--- config.mk ---
export PLATFORM = ihp-sg13g2
export DESIGN_NAME = inst_fetch
export DESIGN_NICKNAME = d
export VERILOG_FILES = /design/src/rtl/inst_fetch_pkg.sv /design/src/rtl/inst_fetch_fifo.sv /design/src/rtl/inst_fetch.sv
export SDC_FILE = /design/constraint.sdc
export NUM_CORES = 1
export LEC_CHECK = 0
export BUFFER_PORTS_ARGS = -buffer_cell sg13g2_buf_2
export CAP_MARGIN = 0
export CELL_PAD_IN_SITES_DETAIL_PLACEMENT = 0
export CELL_PAD_IN_SITES_GLOBAL_PLACEMENT = 1
export CORE_MARGIN = 20
export CORE_UTILIZATION = 47
export CTS_CLUSTER_DIAMETER = 50
export CTS_CLUSTER_SIZE = 6
export DETAILED_ROUTE_END_ITERATION = 16
export GPL_TIMING_DRIVEN = 0
export PLACE_DENSITY = 0.8
export SYNTH_ARGS = -nofsm -noshare
export SYNTH_HDL_FRONTEND = slang
export SYNTH_SLANG_ARGS = --single-unit
--- constraint.sdc ---
create_clock -name CLK -period 2.55 [get_ports CLK]
set_input_delay 0.51 -clock CLK [delete_from_list [all_inputs] [get_ports CLK]]
set_output_delay 0.51 -clock CLK [all_outputs]
set_load 0.02 [all_outputs]
--- src/rtl/inst_fetch_pkg.sv ---
// rtl/inst_fetch_pkg.sv - opcode constants and immediate helpers shared by fetch and decode
package inst_fetch_pkg;

    localparam logic [6:0]  OP_LUI    = 7'b0110111;
    localparam logic [6:0]  OP_AUIPC  = 7'b0010111;
    localparam logic [6:0]  OP_JAL    = 7'b1101111;
    localparam logic [6:0]  OP_JALR   = 7'b1100111;
    localparam logic [6:0]  OP_BRANCH = 7'b1100011;
    localparam logic [6:0]  OP_LOAD   = 7'b0000011;
    localparam logic [6:0]  OP_STORE  = 7'b0100011;
    localparam logic [6:0]  OP_IMM    = 7'b0010011;
    localparam logic [6:0]  OP_REG    = 7'b0110011;

    // addi x0, x0, 0
    localparam logic [31:0] NOP_INST  = 32'h0000_0013;

    // J-type immediate from instruction bits [31:12], sign-extended to 32 bits
    function automatic logic [31:0] j_imm(input logic [19:0] hi);
        return {{11{hi[19]}}, hi[19], hi[7:0], hi[8], hi[18:9], 1'b0};
    endfunction

endpackage

--- src/rtl/inst_fetch_fifo.sv ---
// rtl/inst_fetch_fifo.sv - synchronous {pc,inst} buffer with push/pop/flush and occupancy count
module inst_fetch_fifo #(
    parameter int DEPTH = 2,
    parameter int WIDTH = 64
) (
    input  logic                       CLK,
    input  logic                       reset,
    input  logic                       push,
    input  logic [WIDTH-1:0]           push_data,
    input  logic                       pop,
    input  logic                       flush,
    output logic [WIDTH-1:0]           head,
    output logic [$clog2(DEPTH):0]     count,
    output logic                       full,
    output logic                       empty
);

    localparam int AW = $clog2(DEPTH);
    localparam int CW = AW + 1;

    logic [WIDTH-1:0] mem [DEPTH];
    logic [AW-1:0]    wr_ptr;
    logic [AW-1:0]    rd_ptr;

    assign head  = mem[rd_ptr];
    assign full  = (count == CW'(DEPTH));
    assign empty = (count == '0);

    // Pointer and occupancy bookkeeping; flush wins over any push/pop in the same cycle
    always_ff @(posedge CLK or negedge reset) begin
        if (!reset) begin
            wr_ptr <= '0;
            rd_ptr <= '0;
            count  <= '0;
        end else if (flush) begin
            wr_ptr <= '0;
            rd_ptr <= '0;
            count  <= '0;
        end else begin
            if (push) wr_ptr <= wr_ptr + 1'b1;
            if (pop)  rd_ptr <= rd_ptr + 1'b1;
            count <= count + CW'(push) - CW'(pop);
        end
    end

    // Storage array has no reset; entries are only read once counted as valid
    always_ff @(posedge CLK) begin
        if (push && !flush) mem[wr_ptr] <= push_data;
    end

endmodule

--- src/rtl/inst_fetch.sv ---
// rtl/inst_fetch.sv - fetch stage: PC owner, imem req/ack, JAL predecode, redirect, output register
module inst_fetch #(
    parameter logic [31:0] RESET_PC   = 32'h0000_0000,
    parameter int          FIFO_DEPTH = 2
) (
    input  logic        CLK,
    input  logic        reset,
    input  logic        stall,
    input  logic        branch_taken,
    input  logic [31:0] branch_target,
    input  logic        jalr_en,
    input  logic [31:0] jalr_target,
    output logic        imem_req,
    output logic [31:0] imem_addr,
    input  logic        imem_ack,
    input  logic [31:0] imem_rdata,
    output logic [31:0] inst,
    output logic [31:0] PC_o,
    output logic        inst_valid
);

    import inst_fetch_pkg::*;

    localparam int CW = $clog2(FIFO_DEPTH) + 1;

    // DRAIN means a request is still outstanding but its data belongs to a stale path
    localparam logic [1:0] S_IDLE  = 2'd0;
    localparam logic [1:0] S_REQ   = 2'd1;
    localparam logic [1:0] S_DRAIN = 2'd2;

    logic [1:0]    state;
    logic [31:0]   fetch_pc;
    logic          redirect;
    logic [31:0]   redir_target;
    logic          acked;
    logic          push;
    logic          pop;
    logic          credit_ok;
    logic [31:0]   next_pc;
    logic [63:0]   fifo_head;
    logic [CW-1:0] fifo_count;
    logic          fifo_full;
    logic          fifo_empty;

    assign redirect     = branch_taken | jalr_en;
    assign redir_target = (branch_taken ? branch_target : jalr_target) & 32'hFFFF_FFFC;

    // Only one request may be in flight; in IDLE nothing is, so credit is FIFO space alone
    assign credit_ok = (fifo_count < CW'(FIFO_DEPTH));
    assign acked     = (state == S_REQ) && imem_ack;
    assign push      = acked && !redirect && (!fifo_full || pop);
    assign pop       = !redirect && !stall && !fifo_empty;

    // Predecoded JAL steers the next fetch without waiting for execute
    assign next_pc = (imem_rdata[6:0] == OP_JAL) ? imem_addr + j_imm(imem_rdata[31:12])
                                                 : imem_addr + 32'd4;

    inst_fetch_fifo #(
        .DEPTH (FIFO_DEPTH),
        .WIDTH (64)
    ) u_fifo (
        .CLK       (CLK),
        .reset     (reset),
        .push      (push),
        .push_data ({imem_addr, imem_rdata}),
        .pop       (pop),
        .flush     (redirect),
        .head      (fifo_head),
        .count     (fifo_count),
        .full      (fifo_full),
        .empty     (fifo_empty)
    );

    // Request FSM: req/addr stay frozen from issue until the ack, even across a redirect
    always_ff @(posedge CLK or negedge reset) begin
        if (!reset) begin
            state     <= S_IDLE;
            imem_req  <= 1'b0;
            imem_addr <= RESET_PC;
        end else begin
            case (state)
                S_IDLE: begin
                    if (!redirect && credit_ok) begin
                        state     <= S_REQ;
                        imem_req  <= 1'b1;
                        imem_addr <= fetch_pc;
                    end
                end
                S_REQ: begin
                    if (imem_ack) begin
                        state    <= S_IDLE;
                        imem_req <= 1'b0;
                    end else if (redirect) begin
                        state    <= S_DRAIN;
                    end
                end
                S_DRAIN: begin
                    if (imem_ack) begin
                        state    <= S_IDLE;
                        imem_req <= 1'b0;
                    end
                end
                default: begin
                    state    <= S_IDLE;
                    imem_req <= 1'b0;
                end
            endcase
        end
    end

    // Fetch PC: redirects override the sequential/JAL successor of an accepted word
    always_ff @(posedge CLK or negedge reset) begin
        if (!reset) begin
            fetch_pc <= RESET_PC;
        end else if (redirect) begin
            fetch_pc <= redir_target;
        end else if (push) begin
            fetch_pc <= next_pc;
        end
    end

    // Decode-facing register: redirect forces a bubble even under stall
    always_ff @(posedge CLK or negedge reset) begin
        if (!reset) begin
            inst       <= NOP_INST;
            PC_o       <= RESET_PC;
            inst_valid <= 1'b0;
        end else if (redirect) begin
            inst       <= NOP_INST;
            inst_valid <= 1'b0;
        end else if (!stall) begin
            if (!fifo_empty) begin
                inst       <= fifo_head[31:0];
                PC_o       <= fifo_head[63:32];
                inst_valid <= 1'b1;
            end else begin
                inst       <= NOP_INST;
                inst_valid <= 1'b0;
            end
        end
    end

endmodule

* Word level (Yosys, flattened, before mapping) *
Memories as Yosys holds them, arrays and structs flattened.
Index checks and enable logic that the tools add are counted.

storage, ports and cells
  bits in registers = 136
  bits in latches = 0
  RAM bits = 128
  memory bits (read-only) = 0
  bits of input ports = 102
  output and inout port bits = 98
  word-level logic and storage cells = 77
  memories kept = 1

memories
  name        depth  bits a word  read ports  clocked after memory_dff  write ports  RTL line               source
  u_fifo.mem  2      64           1           0                         1            inst_fetch_fifo.sv:21  logic [WIDTH-1:0] mem [DEPTH];

operators by class
  $add $sub $neg = 6
  multipliers = 0
  divide/modulo/power cells = 0
  order comparisons = 1
  equal/unequal tests = 9
  shift operators = 0
  multiplexer cells = 25
  bitwise operators = 4
  reductions and logical operators = 21

operators with widths
  cell                     number
  $mux W32                 7
  $add A32 B3 Y32 const B  1
  $add A32 B32 Y32         1
  $mux W1                  11
  $mux W2                  5
  $eq A7 B7 Y1 const B     1
  $logic_and A1 B1 Y1      7
  $pmux W2 S3              1
  $reduce_and A3 Y1        2
  $eq A2 B2 Y1 const B     2
  $logic_not A1 Y1         4
  $logic_not A2 Y1         2
  $ne A2 B1 Y1 const B     2
  $ne A2 B2 Y1 const B     2
  $reduce_and A2 Y1        2
  $reduce_bool A2 Y1       2
  $ne A3 B2 Y1 const B     1
  $not A1 Y1               3
  $add A1 B1 Y1 const B    2
  $add A2 B1 Y2            1
  $eq A2 B1 Y1 const B     1
  $lt A2 B2 Y1 const B     1
  $pmux W1 S2              1
  $reduce_or A2 Y1         1
  3 further kinds          3

* Longest topological paths before layout *
Gate-level depths: netlist of run 1.

  depth in word-level cells = 9
  gate-level depth with buffers = 16
  mapped depth without buffers = 11

* Hierarchy *
Synthesis of run 1 repeated with hierarchy kept, for this count alone.

unflattened totals
  cell total of the unflattened synthesis = 1352
  area, all modules = 26170.3 um^2

modules (own cells, without submodules)
  module           instances  cells an instance  area each (um^2)  sequential area each (um^2)
  inst_fetch       1          986                15291.2           6466.5
  inst_fetch_fifo  1          366                10879.1           6466.5

* Worst setup path after synthesis of run 1 *
OpenSTA, ideal clock, no wires.

  path type = input -> register
  start = in imem_rdata[26]
  end = reg fetch_pc[23]
  library setup time = 0.127 ns
  arrival time = 2.106 ns
  required time = 2.423 ns
  path slack = 0.317 ns
  cell stages on the path = 14
  path buffers = 4
  cells stage by stage = buf_2 -> a221oi_1 -> nand4_1 -> a21o_1 -> a221oi_1 -> buf_2 -> a21o_2 -> buf_8 -> nand2_2 -> a21o_1 -> buf_4 -> a21oi_1 -> mux2_1 -> a22oi_1

between the ends
  cells in the longest elaborated chain, start to end = 4

RTL lines
  element                 RTL line           source
  start: declaration      inst_fetch.sv:16   input logic [31:0] imem_rdata,
  $add A32 B32 Y32        inst_fetch.sv:55   assign next_pc = (imem_rdata[6:0] == OP_JAL) ? imem_addr + j_imm(imem_rdata[31:12])
  $mux W32                inst_fetch.sv:55
  $mux W32                inst_fetch.sv:117  end else if (push) begin
  $mux W32                inst_fetch.sv:115  end else if (redirect) begin
  end signal: assignment  inst_fetch.sv:116  fetch_pc <= redir_target;
  end signal: assignment  inst_fetch.sv:118  fetch_pc <= next_pc;
  end: declaration        inst_fetch.sv:32   logic [31:0] fetch_pc;

No other way between the ends. The select of a mux whose other input is x is not followed.
A chain may end at the register's enable or synchronous reset.

* Worst setup path in the final report of run 1 *
  start = reg imem_addr[4]
  end = reg fetch_pc[31]

between the ends
  cells in the longest elaborated chain, start to end = 4
  elaborated cells on any way between the ends = 5
  classes of those cells = add/sub: 2; mux: 3

RTL lines
  element                                              RTL line                            source
  start: declaration                                   inst_fetch.sv:14                    output logic [31:0] imem_addr,
  start signal: assignment                             inst_fetch.sv:86                    imem_addr <= fetch_pc;
  $add A32 B3 Y32 or $add A32 B32 Y32 (tied branches)  inst_fetch.sv:56, inst_fetch.sv:55
  $mux W32 (*)                                         inst_fetch.sv:55
  $mux W32 (*)                                         inst_fetch.sv:117
  $mux W32 (*)                                         inst_fetch.sv:115

Mark *: on every way between the ends. The rest lies on a longest branch, timed or not. The select of a mux whose other input is x is not followed.

==> metrics.txt, run 1 <==
Metal3 Track Usage GR=18.9%; CP arrival=2.61 ns; Tapcells=0; Max stage delay on crit path=0.24 ns; LEAKAGE=1410 nW; Simple-Gate Fraction of Synth Area=11.1%; WP data required=2.76 ns; hold buffer count at cts=0; CTS tree=done; CP max FO=8; Port-buffer cells=179; Starting Density=48.3%; Synth area leader=dfrbpq_1; outcome=complete, no violations; Relative slew margins=86.6%; area of the core=0.0493 mm²; chip height=265 µm; gp weighted congestion=0.552; GRT overflow=0; clk root buf=buf_8; Yosys reg bits=264; maximum VDD drop=4770 µV; CTS Buf Count=58; top-area cell type share of the netlist area=54.3%; reg2reg end=fetch_pc[31]; die area=0.0702 mm²; vias in the first global route=11400; startpoint class of the critical path=flip-flop; Tot GR Track Use=11.0%; wire length on Metal4=1.24 mm; Clock Skew=0.0161 ns; Filler cells=2506; largest net degree at the start of global routing=9; Syn Area/Cell=18.6 µm²; Clock Pin Slew Worst Setup and Hold Paths=0.02 ns; Final Max Slew Viols=0; worst hold path class=flip-flop to flip-flop; critical path class=flip-flop to flip-flop; RSZ-0062 raised after global routing=false; most common cell after layout, fill and taps aside=dfrbpq_1; xor-xnor portion of the synthesized cell area=2.99%; Final Setup Violations=0; GRT busiest layer=Metal2; max-fanout violation count=0; Worst R2R Path Depth=14; Top FF cell, synth=dfrbpq_1; Metal3 wire len=28.3 mm; crit share post-route=94.1%; Seq/Total Area, Yosys=54.3%; CP Launch Point=imem_addr[4]; Layout Cells excl Fill=1773; Layout Nets=1858; Reg area=0.0129 mm²; chip width=265 µm; num rows=58; Routed Antenna Nets=0; largest family of logic cells by synthesized area=multiplexers; share of layout cells above drive strength 1=15.5%; # H-tree levels=3; most frequent cells in the layout=dfrbpq_1, buf_1, buf_2; yosys synthesis warning count=1; drt first pass iters=4; Achievable Freq=417 MHz; post-synthesis cell area=0.0238 mm²; CTS Buffer Depth=3; Min Hold Slack=0.279 ns; Detail Placement HPWL=47.5 mm; post-synthesis cell count=1280; Power Density=446 mW/mm²; CP Capture Point=fetch_pc[31]; footprint of the multi-input gates=0.00949 mm²; diodes inserted=0; initial antenna violation count=0; cells taking the most area after synthesis=dfrbpq_1, mux2_1, a21oi_1; DRC viols=0; CP cell instances=buf_4 > buf_1 > a221oi_1 > nand4_1 > a21o_1 > a221oi_1 > buf_2 > a21o_2 > buf_8 > nand4_1 > or3_1 > o21ai_1 > xnor2_1 > o21ai_1; clock sinks=264; launching point of the worst reg2reg path=imem_addr[4]; Syn-to-layout area delta=26.2%; final hold vios=0; Clock Latency Late Sink=0.33 ns; transition time of the tightest slew-check pin=0.337 ns; vias per inst=6.02; r2r setup slk=0.15 ns; drt initial violations=574; Routed Wire Length=59.2 mm; Crit-path slowest cell=a221oi_1; final critical-path required period=2.40 ns; placed cells=1694; Boundary Pins=200; maxcap violations=0; multiplexer area fraction after synthesis=13.6%; via count=10700; Compound-Gate Fraction of Synth Area=12.2%; drt wl/cell=33.4 µm; Metal4 Usage GRT=0.204%; first-pass GRT wire length=86.9 mm; Metal2 Usage GRT=25.6%; DRT Metal2 WL=29.6 mm; critical path endpoint category=flip-flop; Distinct cells, synth=34
## worst max-delay path, delay by kind of cell, from the launching register on
kind                      cells  cell delay, ns
and+or+nand+nor               3            0.63
xor gates and xnor gates      1            0.13
DFF                           1            0.17
AOI/OAI and AO/OA             6            0.88
buffers and inverters         4            0.48
## how the worst min path moves through the flow
stage,startpoint,to,cells after the start,slack [ns]
finish,fetch_pc[16],imem_addr[16],2,0.28
floorplan,u_fifo.mem[1][4],u_fifo.mem[1][4],2,0.26
detailed placement,fetch_pc[11],imem_addr[11],2,0.27
global route,u_fifo.mem[1][27],u_fifo.mem[1][27],2,0.29
CTS,fetch_pc[16],imem_addr[16],2,0.28
global placement,fetch_pc[16],imem_addr[16],2,0.27
## metrics by stage
step	setup TNS, ns	worst slack [ns]	area [µm²]	power, mW	utilization (%)
floorplan	0	0.317	24700	7.73	-
global placement	-6.31	-0.127	26300	8.32	53.5
detailed placement	-2.91	-0.107	27100	8.41	55.1
CTS	0	0.0889	30000	13.4	61.0
global route	0	0.0123	30000	13.8	61.0
finish	0	0.150	30000	13.4	61.0
## sequential cells by signal, summed over array words and instances, names as in the netlist
name,flops
PC_o,32
fetch_pc,32
imem_addr,32
imem_req,1
inst,32
inst_valid,1
state,2
u_fifo.count,2
u_fifo.mem,128
u_fifo.rd_ptr,1
u_fifo.wr_ptr,1
## power breakdown
part | switching (mW) | total (mW) | internal [mW]
sequential | 0.202 | 6.58 | 6.38
clock | 1.50 | 5.02 | 3.52
combinational | 1.00 | 1.81 | 0.811
## synth_stat cells (11+ instances only)
cell / number
nand3_1: 22
inv_1: 61
buf_1: 112
nor3_1: 14
mux2_1: 178
o21ai_1: 86
dfrbpq_1: 264
nand4_1: 11
xor2_1: 18
xnor2_1: 31
a21oi_1: 122
a22oi_1: 63
nand2b_1: 13
nor2_1: 80
a221oi_1: 13
and2_1: 16
nor2b_1: 48
nand2_1: 59
## final cells by class
cell class / instances / share of cell area [%]
Sequential cell: 264 / 43.1
Multi-Input combinational cell: 825 / 31.6
Clock buffer: 68 / 9.40
Timing Repair Buffer: 289 / 8.08
Buffer: 129 / 3.45
Tie cell: 128 / 3.09
Inverter: 61 / 1.11
Clock inverter: 9 / 0.236
## logic make-up after synthesis
| group | count (synthesis) |
|---|---|
| AOI/OAI and AO/OA | 295 |
| xor gates and xnor gates | 49 |
| buffers and inverters | 190 |
| DFF | 264 |
| muxes | 178 |
| other | 1 |
| and+or+nand+nor | 303 |
## per-layer routing
| metal | part of all wire [%] | vias to the layer above |
|---|---|---|
| Metal5 | 0.041 | - |
| Metal4 | 2.1 | 6 |
| Metal3 | 48 | 186 |
| Metal2 | 50 | 4990 |
| Metal1 | - | 5498 |
## what timing repair did
item,in CTS,in global routing
resized for setup,0,2
endpoints found under the hold margin,0,0
setup buffers,0,2
setup endpoints to repair,0,41
No activity file was read; power rests on OpenSTA's default activity.
==> run 2, diff against run 1 <==
CORE_MARGIN = 22   (was 20)
CORE_UTILIZATION = 41   (was 47)
CTS_BUF_LIST = sg13g2_buf_8   (was unset)
PLACE_DENSITY = 0.71   (was 0.8)
==> run 2 against run 1 <==
  * Sequential power is essentially flat
  * Highest routed layer unchanged
  * Global-route usage down 1.1 points
  * First-iteration DRC count is 25% lower
  * Non-clock buffer count did not move
  * Core utilization is 11 points lower
  * Clock-buffer cell count decreased by 9
  * Critical path type unchanged
  * Largest power group unchanged
==> metrics.txt, run 2 (synthesis results as in run 1) <==
DRC viols=0 (unchanged); most common cell after layout, fill and taps aside=dfrbpq_1; final critical-path required period=2.40 ns (-0.00442 ns); chip height=285 µm (+7.5%); RSZ-0062 raised after global routing=false; WP data required=2.72 ns (-0.04 ns); footprint of the multi-input gates=0.00950 mm² (+0.11%); drt first pass iters=5 (+1); hold buffer count at cts=0 (unchanged); Routed Wire Length=61.6 mm (+4.1%); Power Density=394 mW/mm² (-12%); most frequent cells in the layout=dfrbpq_1, buf_1, buf_2; LEAKAGE=1940 nW (+38%); area of the core=0.0573 mm² (+16%); share of layout cells above drive strength 1=15.5% (about the same); # H-tree levels=3 (unchanged); Relative slew margins=85.5% (-1.0 points); Setup TNS Final=0 ns (unchanged); Final Setup Violations=0 (unchanged); final core occ=50.0% (-11 points); via count=10700 (+0.15%); clock sinks=264 (unchanged); Boundary Pins=200 (unchanged); Clock Skew=0.0107 ns (-0.00534 ns); diodes inserted=0 (unchanged); CP arrival=2.56 ns (-0.05 ns); Clock Latency Late Sink=0.29 ns (-0.04 ns); Tapcells=0 (unchanged); transition time of the tightest slew-check pin=0.363 ns (+0.0263 ns); Biggest register=u_fifo.mem; CP max FO=8 (unchanged); num rows=63 (+8.6%); Reg area=0.0129 mm² (unchanged); first-pass GRT wire length=89.2 mm (+2.7%); crit share post-route=93.9% (-0.17 points); gp weighted congestion=0.542 (-1.9%); largest net degree at the start of global routing=9 (unchanged); clk root buf=buf_8; Layout Nets=1857 (-0.054%); Final Max Slew Viols=0 (unchanged); Starting Density=41.6% (-6.8 points); Detail Placement HPWL=49.5 mm (+4.3%); final hold vios=0 (unchanged); CTS tree=done; maximum VDD drop=6940 µV (+45%); die area=0.0812 mm² (+16%); outcome=complete, no violations; GRT overflow=0 (unchanged); drt initial violations=429 (-25%); worst hold path class=flip-flop to flip-flop; critical path endpoint category=flip-flop; critical path class=flip-flop to flip-flop; CTS Buf Count=57 (-1.7%); Routed Antenna Nets=0 (unchanged); CTS Buffer Depth=3 (unchanged); Port-buffer cells=179 (unchanged); vias per inst=6.06 (+0.55%); chip width=285 µm (+7.5%); Syn-to-layout area delta=20.3%; vias in the first global route=11500 (+0.83%); startpoint class of the critical path=flip-flop; Filler cells=3308 (+32%); max-fanout violation count=0 (unchanged); Achievable Freq=418 MHz (+0.18%); maxcap violations=0 (unchanged); initial antenna violation count=0 (unchanged); max reg flops=128 (unchanged); drt wl/cell=34.9 µm (+4.5%); Clock Pin Slew Worst Setup and Hold Paths=0.03 ns (about the same); Tot GR Track Use=9.87% (-1.1 points)
==> run 2: changes by cell type in the layout (fill, tap and decap cells not counted), moves of 3 or more <==
| cell | delta |
|---|---|
| buf_2 | +5 |
| inv_4 | -3 |
| inv_2 | +4 |
| buf_16 | -56 |
| buf_8 | +47 |
| buf_1 | -6 |
==> run 2: what timing repair did <==
item                                    in CTS  in global routing
resized for setup                            0                  7
endpoints found under the setup margin       0                 48
setup buffers                                0                  2
endpoints found under the hold margin        0                  0
==> run 2: path summary, 6_finish.rpt <==
path | from | to | slack, ns | depth (start not counted)
worst max-delay path | imem_addr[4] | fetch_pc[23] | 0.15 | 15
min in group asynchronous | reset | inst[3] | 0.81 | 3
worst min register to register | u_fifo.mem[1][4] | u_fifo.mem[1][4] | 0.28 | 2
max in group asynchronous | reset | inst[15] | 1.09 | 5
worst max register to register | imem_addr[4] | fetch_pc[23] | 0.15 | 15
worst min-delay path | u_fifo.mem[1][4] | u_fifo.mem[1][4] | 0.28 | 2
==> run 2: where the power goes <==
part	switching, mW	internal, mW
Combinational	1.01	0.811
Sequential	0.199	6.37
Clock	1.18	1.72
Total	2.39	8.90
==> run 2: cell type report <==
| class | count | area share, % |
|---|---|---|
| Timing Repair Buffer | 289 | 8.53 |
| Clock inverter | 11 | 0.253 |
| Inverter | 61 | 1.16 |
| Sequential cell | 264 | 45.2 |
| Buffer | 129 | 3.62 |
| Tie cell | 128 | 3.24 |
| Multi-Input combinational cell | 825 | 33.2 |
| Clock buffer | 59 | 4.86 |
==> run 2: stage by stage <==
stage                     std cells  hold WS (ns)  power (mW)  area (µm²)  worst slack [ns]
after detailed placement       1694         0.274        8.43       27100            -0.162
after floorplan                1407         0.260        7.73       24700             0.317
after CTS                      1764         0.282        11.3       28600            0.0463
after global routing           1766         0.294        11.7       28600           0.00354
final                          1766         0.282        11.3       28600             0.155
after global placement         1586         0.270        8.35       26300            -0.162
==> run 2: layer usage <==
| layer | global-route usage (%) | routed length, µm | vias to the layer above |
|---|---|---|---|
| Metal5 | 0 | 8 | - |
| Metal4 | 0.336 | 1980 | 2 |
| Metal3 | 16.9 | 29400 | 217 |
| Metal2 | 22.9 | 30200 | 4988 |
| Metal1 | - | - | 5489 |
==> run 2: worst max-delay path, stage by stage, from the launching register on <==
cell      delay [ns]
dfrbpq_1        0.18
buf_4           0.09
buf_2           0.14
a221oi_1        0.22
nand4_1         0.23
a21o_1          0.21
a221oi_1        0.16
buf_2           0.14
a21o_2          0.12
buf_8           0.08
nand2_2         0.07
a21o_1          0.13
buf_4           0.09
a21oi_1         0.12
mux2_1          0.20
a22oi_1         0.08
==> run 3, diff against run 2 <==
CORE_MARGIN = unset   (was 22)
RECOVER_POWER = 100   (was unset)
==> run 3 against run 2 <==
  * Sequential power barely moved
  * Cell count rose by 0.85%
  * Hold slack improved by 0.00075 ns
  * Global-route usage rose by 0.53 points
  * Register-to-register slack barely moved
  * Fmax rose by 0.33%
  * Clock-buffer cell count rose by 8
  * Clock power rose by 11%
  * Critical path type unchanged
  * Largest power group unchanged
  * Highest routed layer unchanged
==> metrics.txt, run 3 (synthesis results as in run 1) <==
Power Density=403 mW/mm² (+2.3%); placed cells=1694 (unchanged); first-pass GRT wire length=88.6 mm (-0.69%); # H-tree levels=3 (unchanged); Routed Antenna Nets=0 (unchanged); max-fanout violation count=0 (unchanged); critical path endpoint category=flip-flop; placed cell areas=0.0271 mm² (unchanged); Boundary Pins=200 (unchanged); Syn-to-layout area delta=20.5%; vias per inst=5.95 (-1.8%); Layout Cells excl Fill=1781 (+0.85%); transition time of the tightest slew-check pin=0.361 ns (-0.00148 ns); clock sinks=264 (unchanged); Biggest register=u_fifo.mem; num rows=63 (unchanged); final critical-path required period=2.39 ns (-0.00776 ns); maximum VDD drop=13100 µV (+89%); drt initial violations=608 (+42%); Relative slew margins=85.6% (about the same); hold buffer count at cts=0 (unchanged); die area=0.0761 mm² (-6.2%); critical path class=flip-flop to flip-flop; gp weighted congestion=0.530 (-2.3%); vias in the first global route=11400 (-0.86%); most frequent cells in the layout=buf_1, dfrbpq_1, mux2_1; Tapcells=0 (unchanged); via count=10600 (-0.95%); chip width=276 µm (-3.2%); CP max FO=8 (unchanged); Routed Wire Length=61.0 mm (-1.0%); Max stage delay on crit path=0.20 ns (-0.03 ns); RSZ-0062 raised after global routing=false; final hold vios=0 (unchanged); outcome=complete, no violations; final core occ=50.1% (+0.073 points); post-route cell area=0.0287 mm² (+0.15%); max reg flops=128 (unchanged); maxcap violations=0 (unchanged); Tot GR Track Use=10.4% (+0.53 points); Clock Latency Late Sink=0.31 ns (+0.02 ns); Layout Nets=1862 (+0.27%); CTS Buf Count=59 (+3.5%); startpoint class of the critical path=flip-flop; Metal3 Track Usage GR=18.1% (+1.2 points); Metal4 Usage GRT=0.215% (-0.12 points); WP data required=2.73 ns (about the same); DRC viols=0 (unchanged); Clock Pin Slew Worst Setup and Hold Paths=0.03 ns (about the same); most common cell after layout, fill and taps aside=buf_1; GRT busiest layer=Metal2; Clock Skew=0.0142 ns (+0.00347 ns); CP arrival=2.56 ns (about the same); Crit path max-delay family=compound AO/OA/AOI/OAI gates; Metal2 Usage GRT=23.8% (+0.92 points); drt wl/cell=34.2 µm (-1.9%); area of the core=0.0573 mm² (unchanged); Final Setup Violations=0 (unchanged); share of layout cells above drive strength 1=10.2% (-5.2 points); final worst setup slack=0.163 ns (+0.00776 ns); CTS Buffer Depth=3 (unchanged); CTS tree=done; Port-buffer cells=179 (unchanged); Starting Density=41.6% (unchanged); LEAKAGE=1920 nW (-0.76%); chip height=276 µm (-3.2%); WP buf/inv=5 (unchanged); initial antenna violation count=0 (unchanged); Crit-path slowest cell=a21o_1; crit share post-route=93.6% (-0.30 points); GRT overflow=0 (unchanged); Achievable Freq=419 MHz (+0.33%); Detail Placement HPWL=49.1 mm (-0.94%); post-place setup slack=-0.155 ns (+0.00705 ns); worst hold path class=flip-flop to flip-flop; largest net degree at the start of global routing=9 (unchanged); clk root buf=buf_8; diodes inserted=0 (unchanged); CP cell instances=buf_1 > buf_1 > o21ai_1 > nand2b_1 > nand4_1 > a21o_1 > a221oi_1 > buf_2 > a21o_2 > buf_8 > nand2_2 > a21o_1 > buf_4 > a21oi_1 > mux2_1 > a22oi_1; drt first pass iters=5 (unchanged); Final Max Slew Viols=0 (unchanged); Power, Total=11.6 mW (+2.4%)
-- run 3: cell type report --
| class | count | area, µm² |
|---|---|---|
| clock buffers | 67 | 1580 |
| repair buffers | 292 | 2280 |
| clock inverters | 15 | 109 |
| plain buffers | 129 | 1030 |
| tie cells | 128 | 929 |
| flip-flops and latches | 264 | 12900 |
| multi-input cells | 825 | 9490 |
| inverters | 61 | 332 |
| fillers | 3357 | 28600 |
-- run 3: routing by layer --
metal	wire length (µm)	share of wire (%)
Metal5	19	0.031
Metal4	1320	2.2
Metal2	30000	49
Metal3	29600	49
-- run 3: tightest hold or removal path, stage by stage, from the launching register on --
cell,delay (ns)
dfrbpq_1,0.18
nand2_1,0.03
o21ai_1,0.04
-- run 3: timing repair --
| item | 4_1_cts | 5_1_grt |
|---|---|---|
| setup endpoints to repair | 0 | 54 |
| setup buffers | 0 | 5 |
| endpoints found under the hold margin | 0 | 0 |
| gates resized for setup | 0 | 6 |
-- run 3: metrics by stage --
step / setup TNS [ns] / hold slack [ns]
finish: 0 / 0.282
global placement: -7.56 / 0.269
detailed placement: -5.40 / 0.276
floorplan: 0 / 0.260
global route: 0 / 0.299
CTS: 0 / 0.284
-- run 3: worst paths after layout --
| path | slack, ns | cells past startpoint | end | from |
|---|---|---|---|---|
| max in group asynchronous | 1.01 | 5 | imem_req | reset |
| worst max-delay path | 0.16 | 16 | fetch_pc[23] | imem_addr[3] |
| worst max register to register | 0.16 | 16 | fetch_pc[23] | imem_addr[3] |
| worst min register to register | 0.28 | 2 | u_fifo.mem[1][32] | u_fifo.mem[1][32] |
| min in group asynchronous | 0.67 | 2 | imem_addr[1] | reset |
| worst min-delay path | 0.28 | 2 | u_fifo.mem[1][32] | u_fifo.mem[1][32] |
-- run 3: power by group --
part | total (mW) | switching [mW] | internal (mW)
combinational | 1.77 | 1.01 | 0.768
clock | 3.22 | 1.26 | 1.95
sequential | 6.57 | 0.199 | 6.37
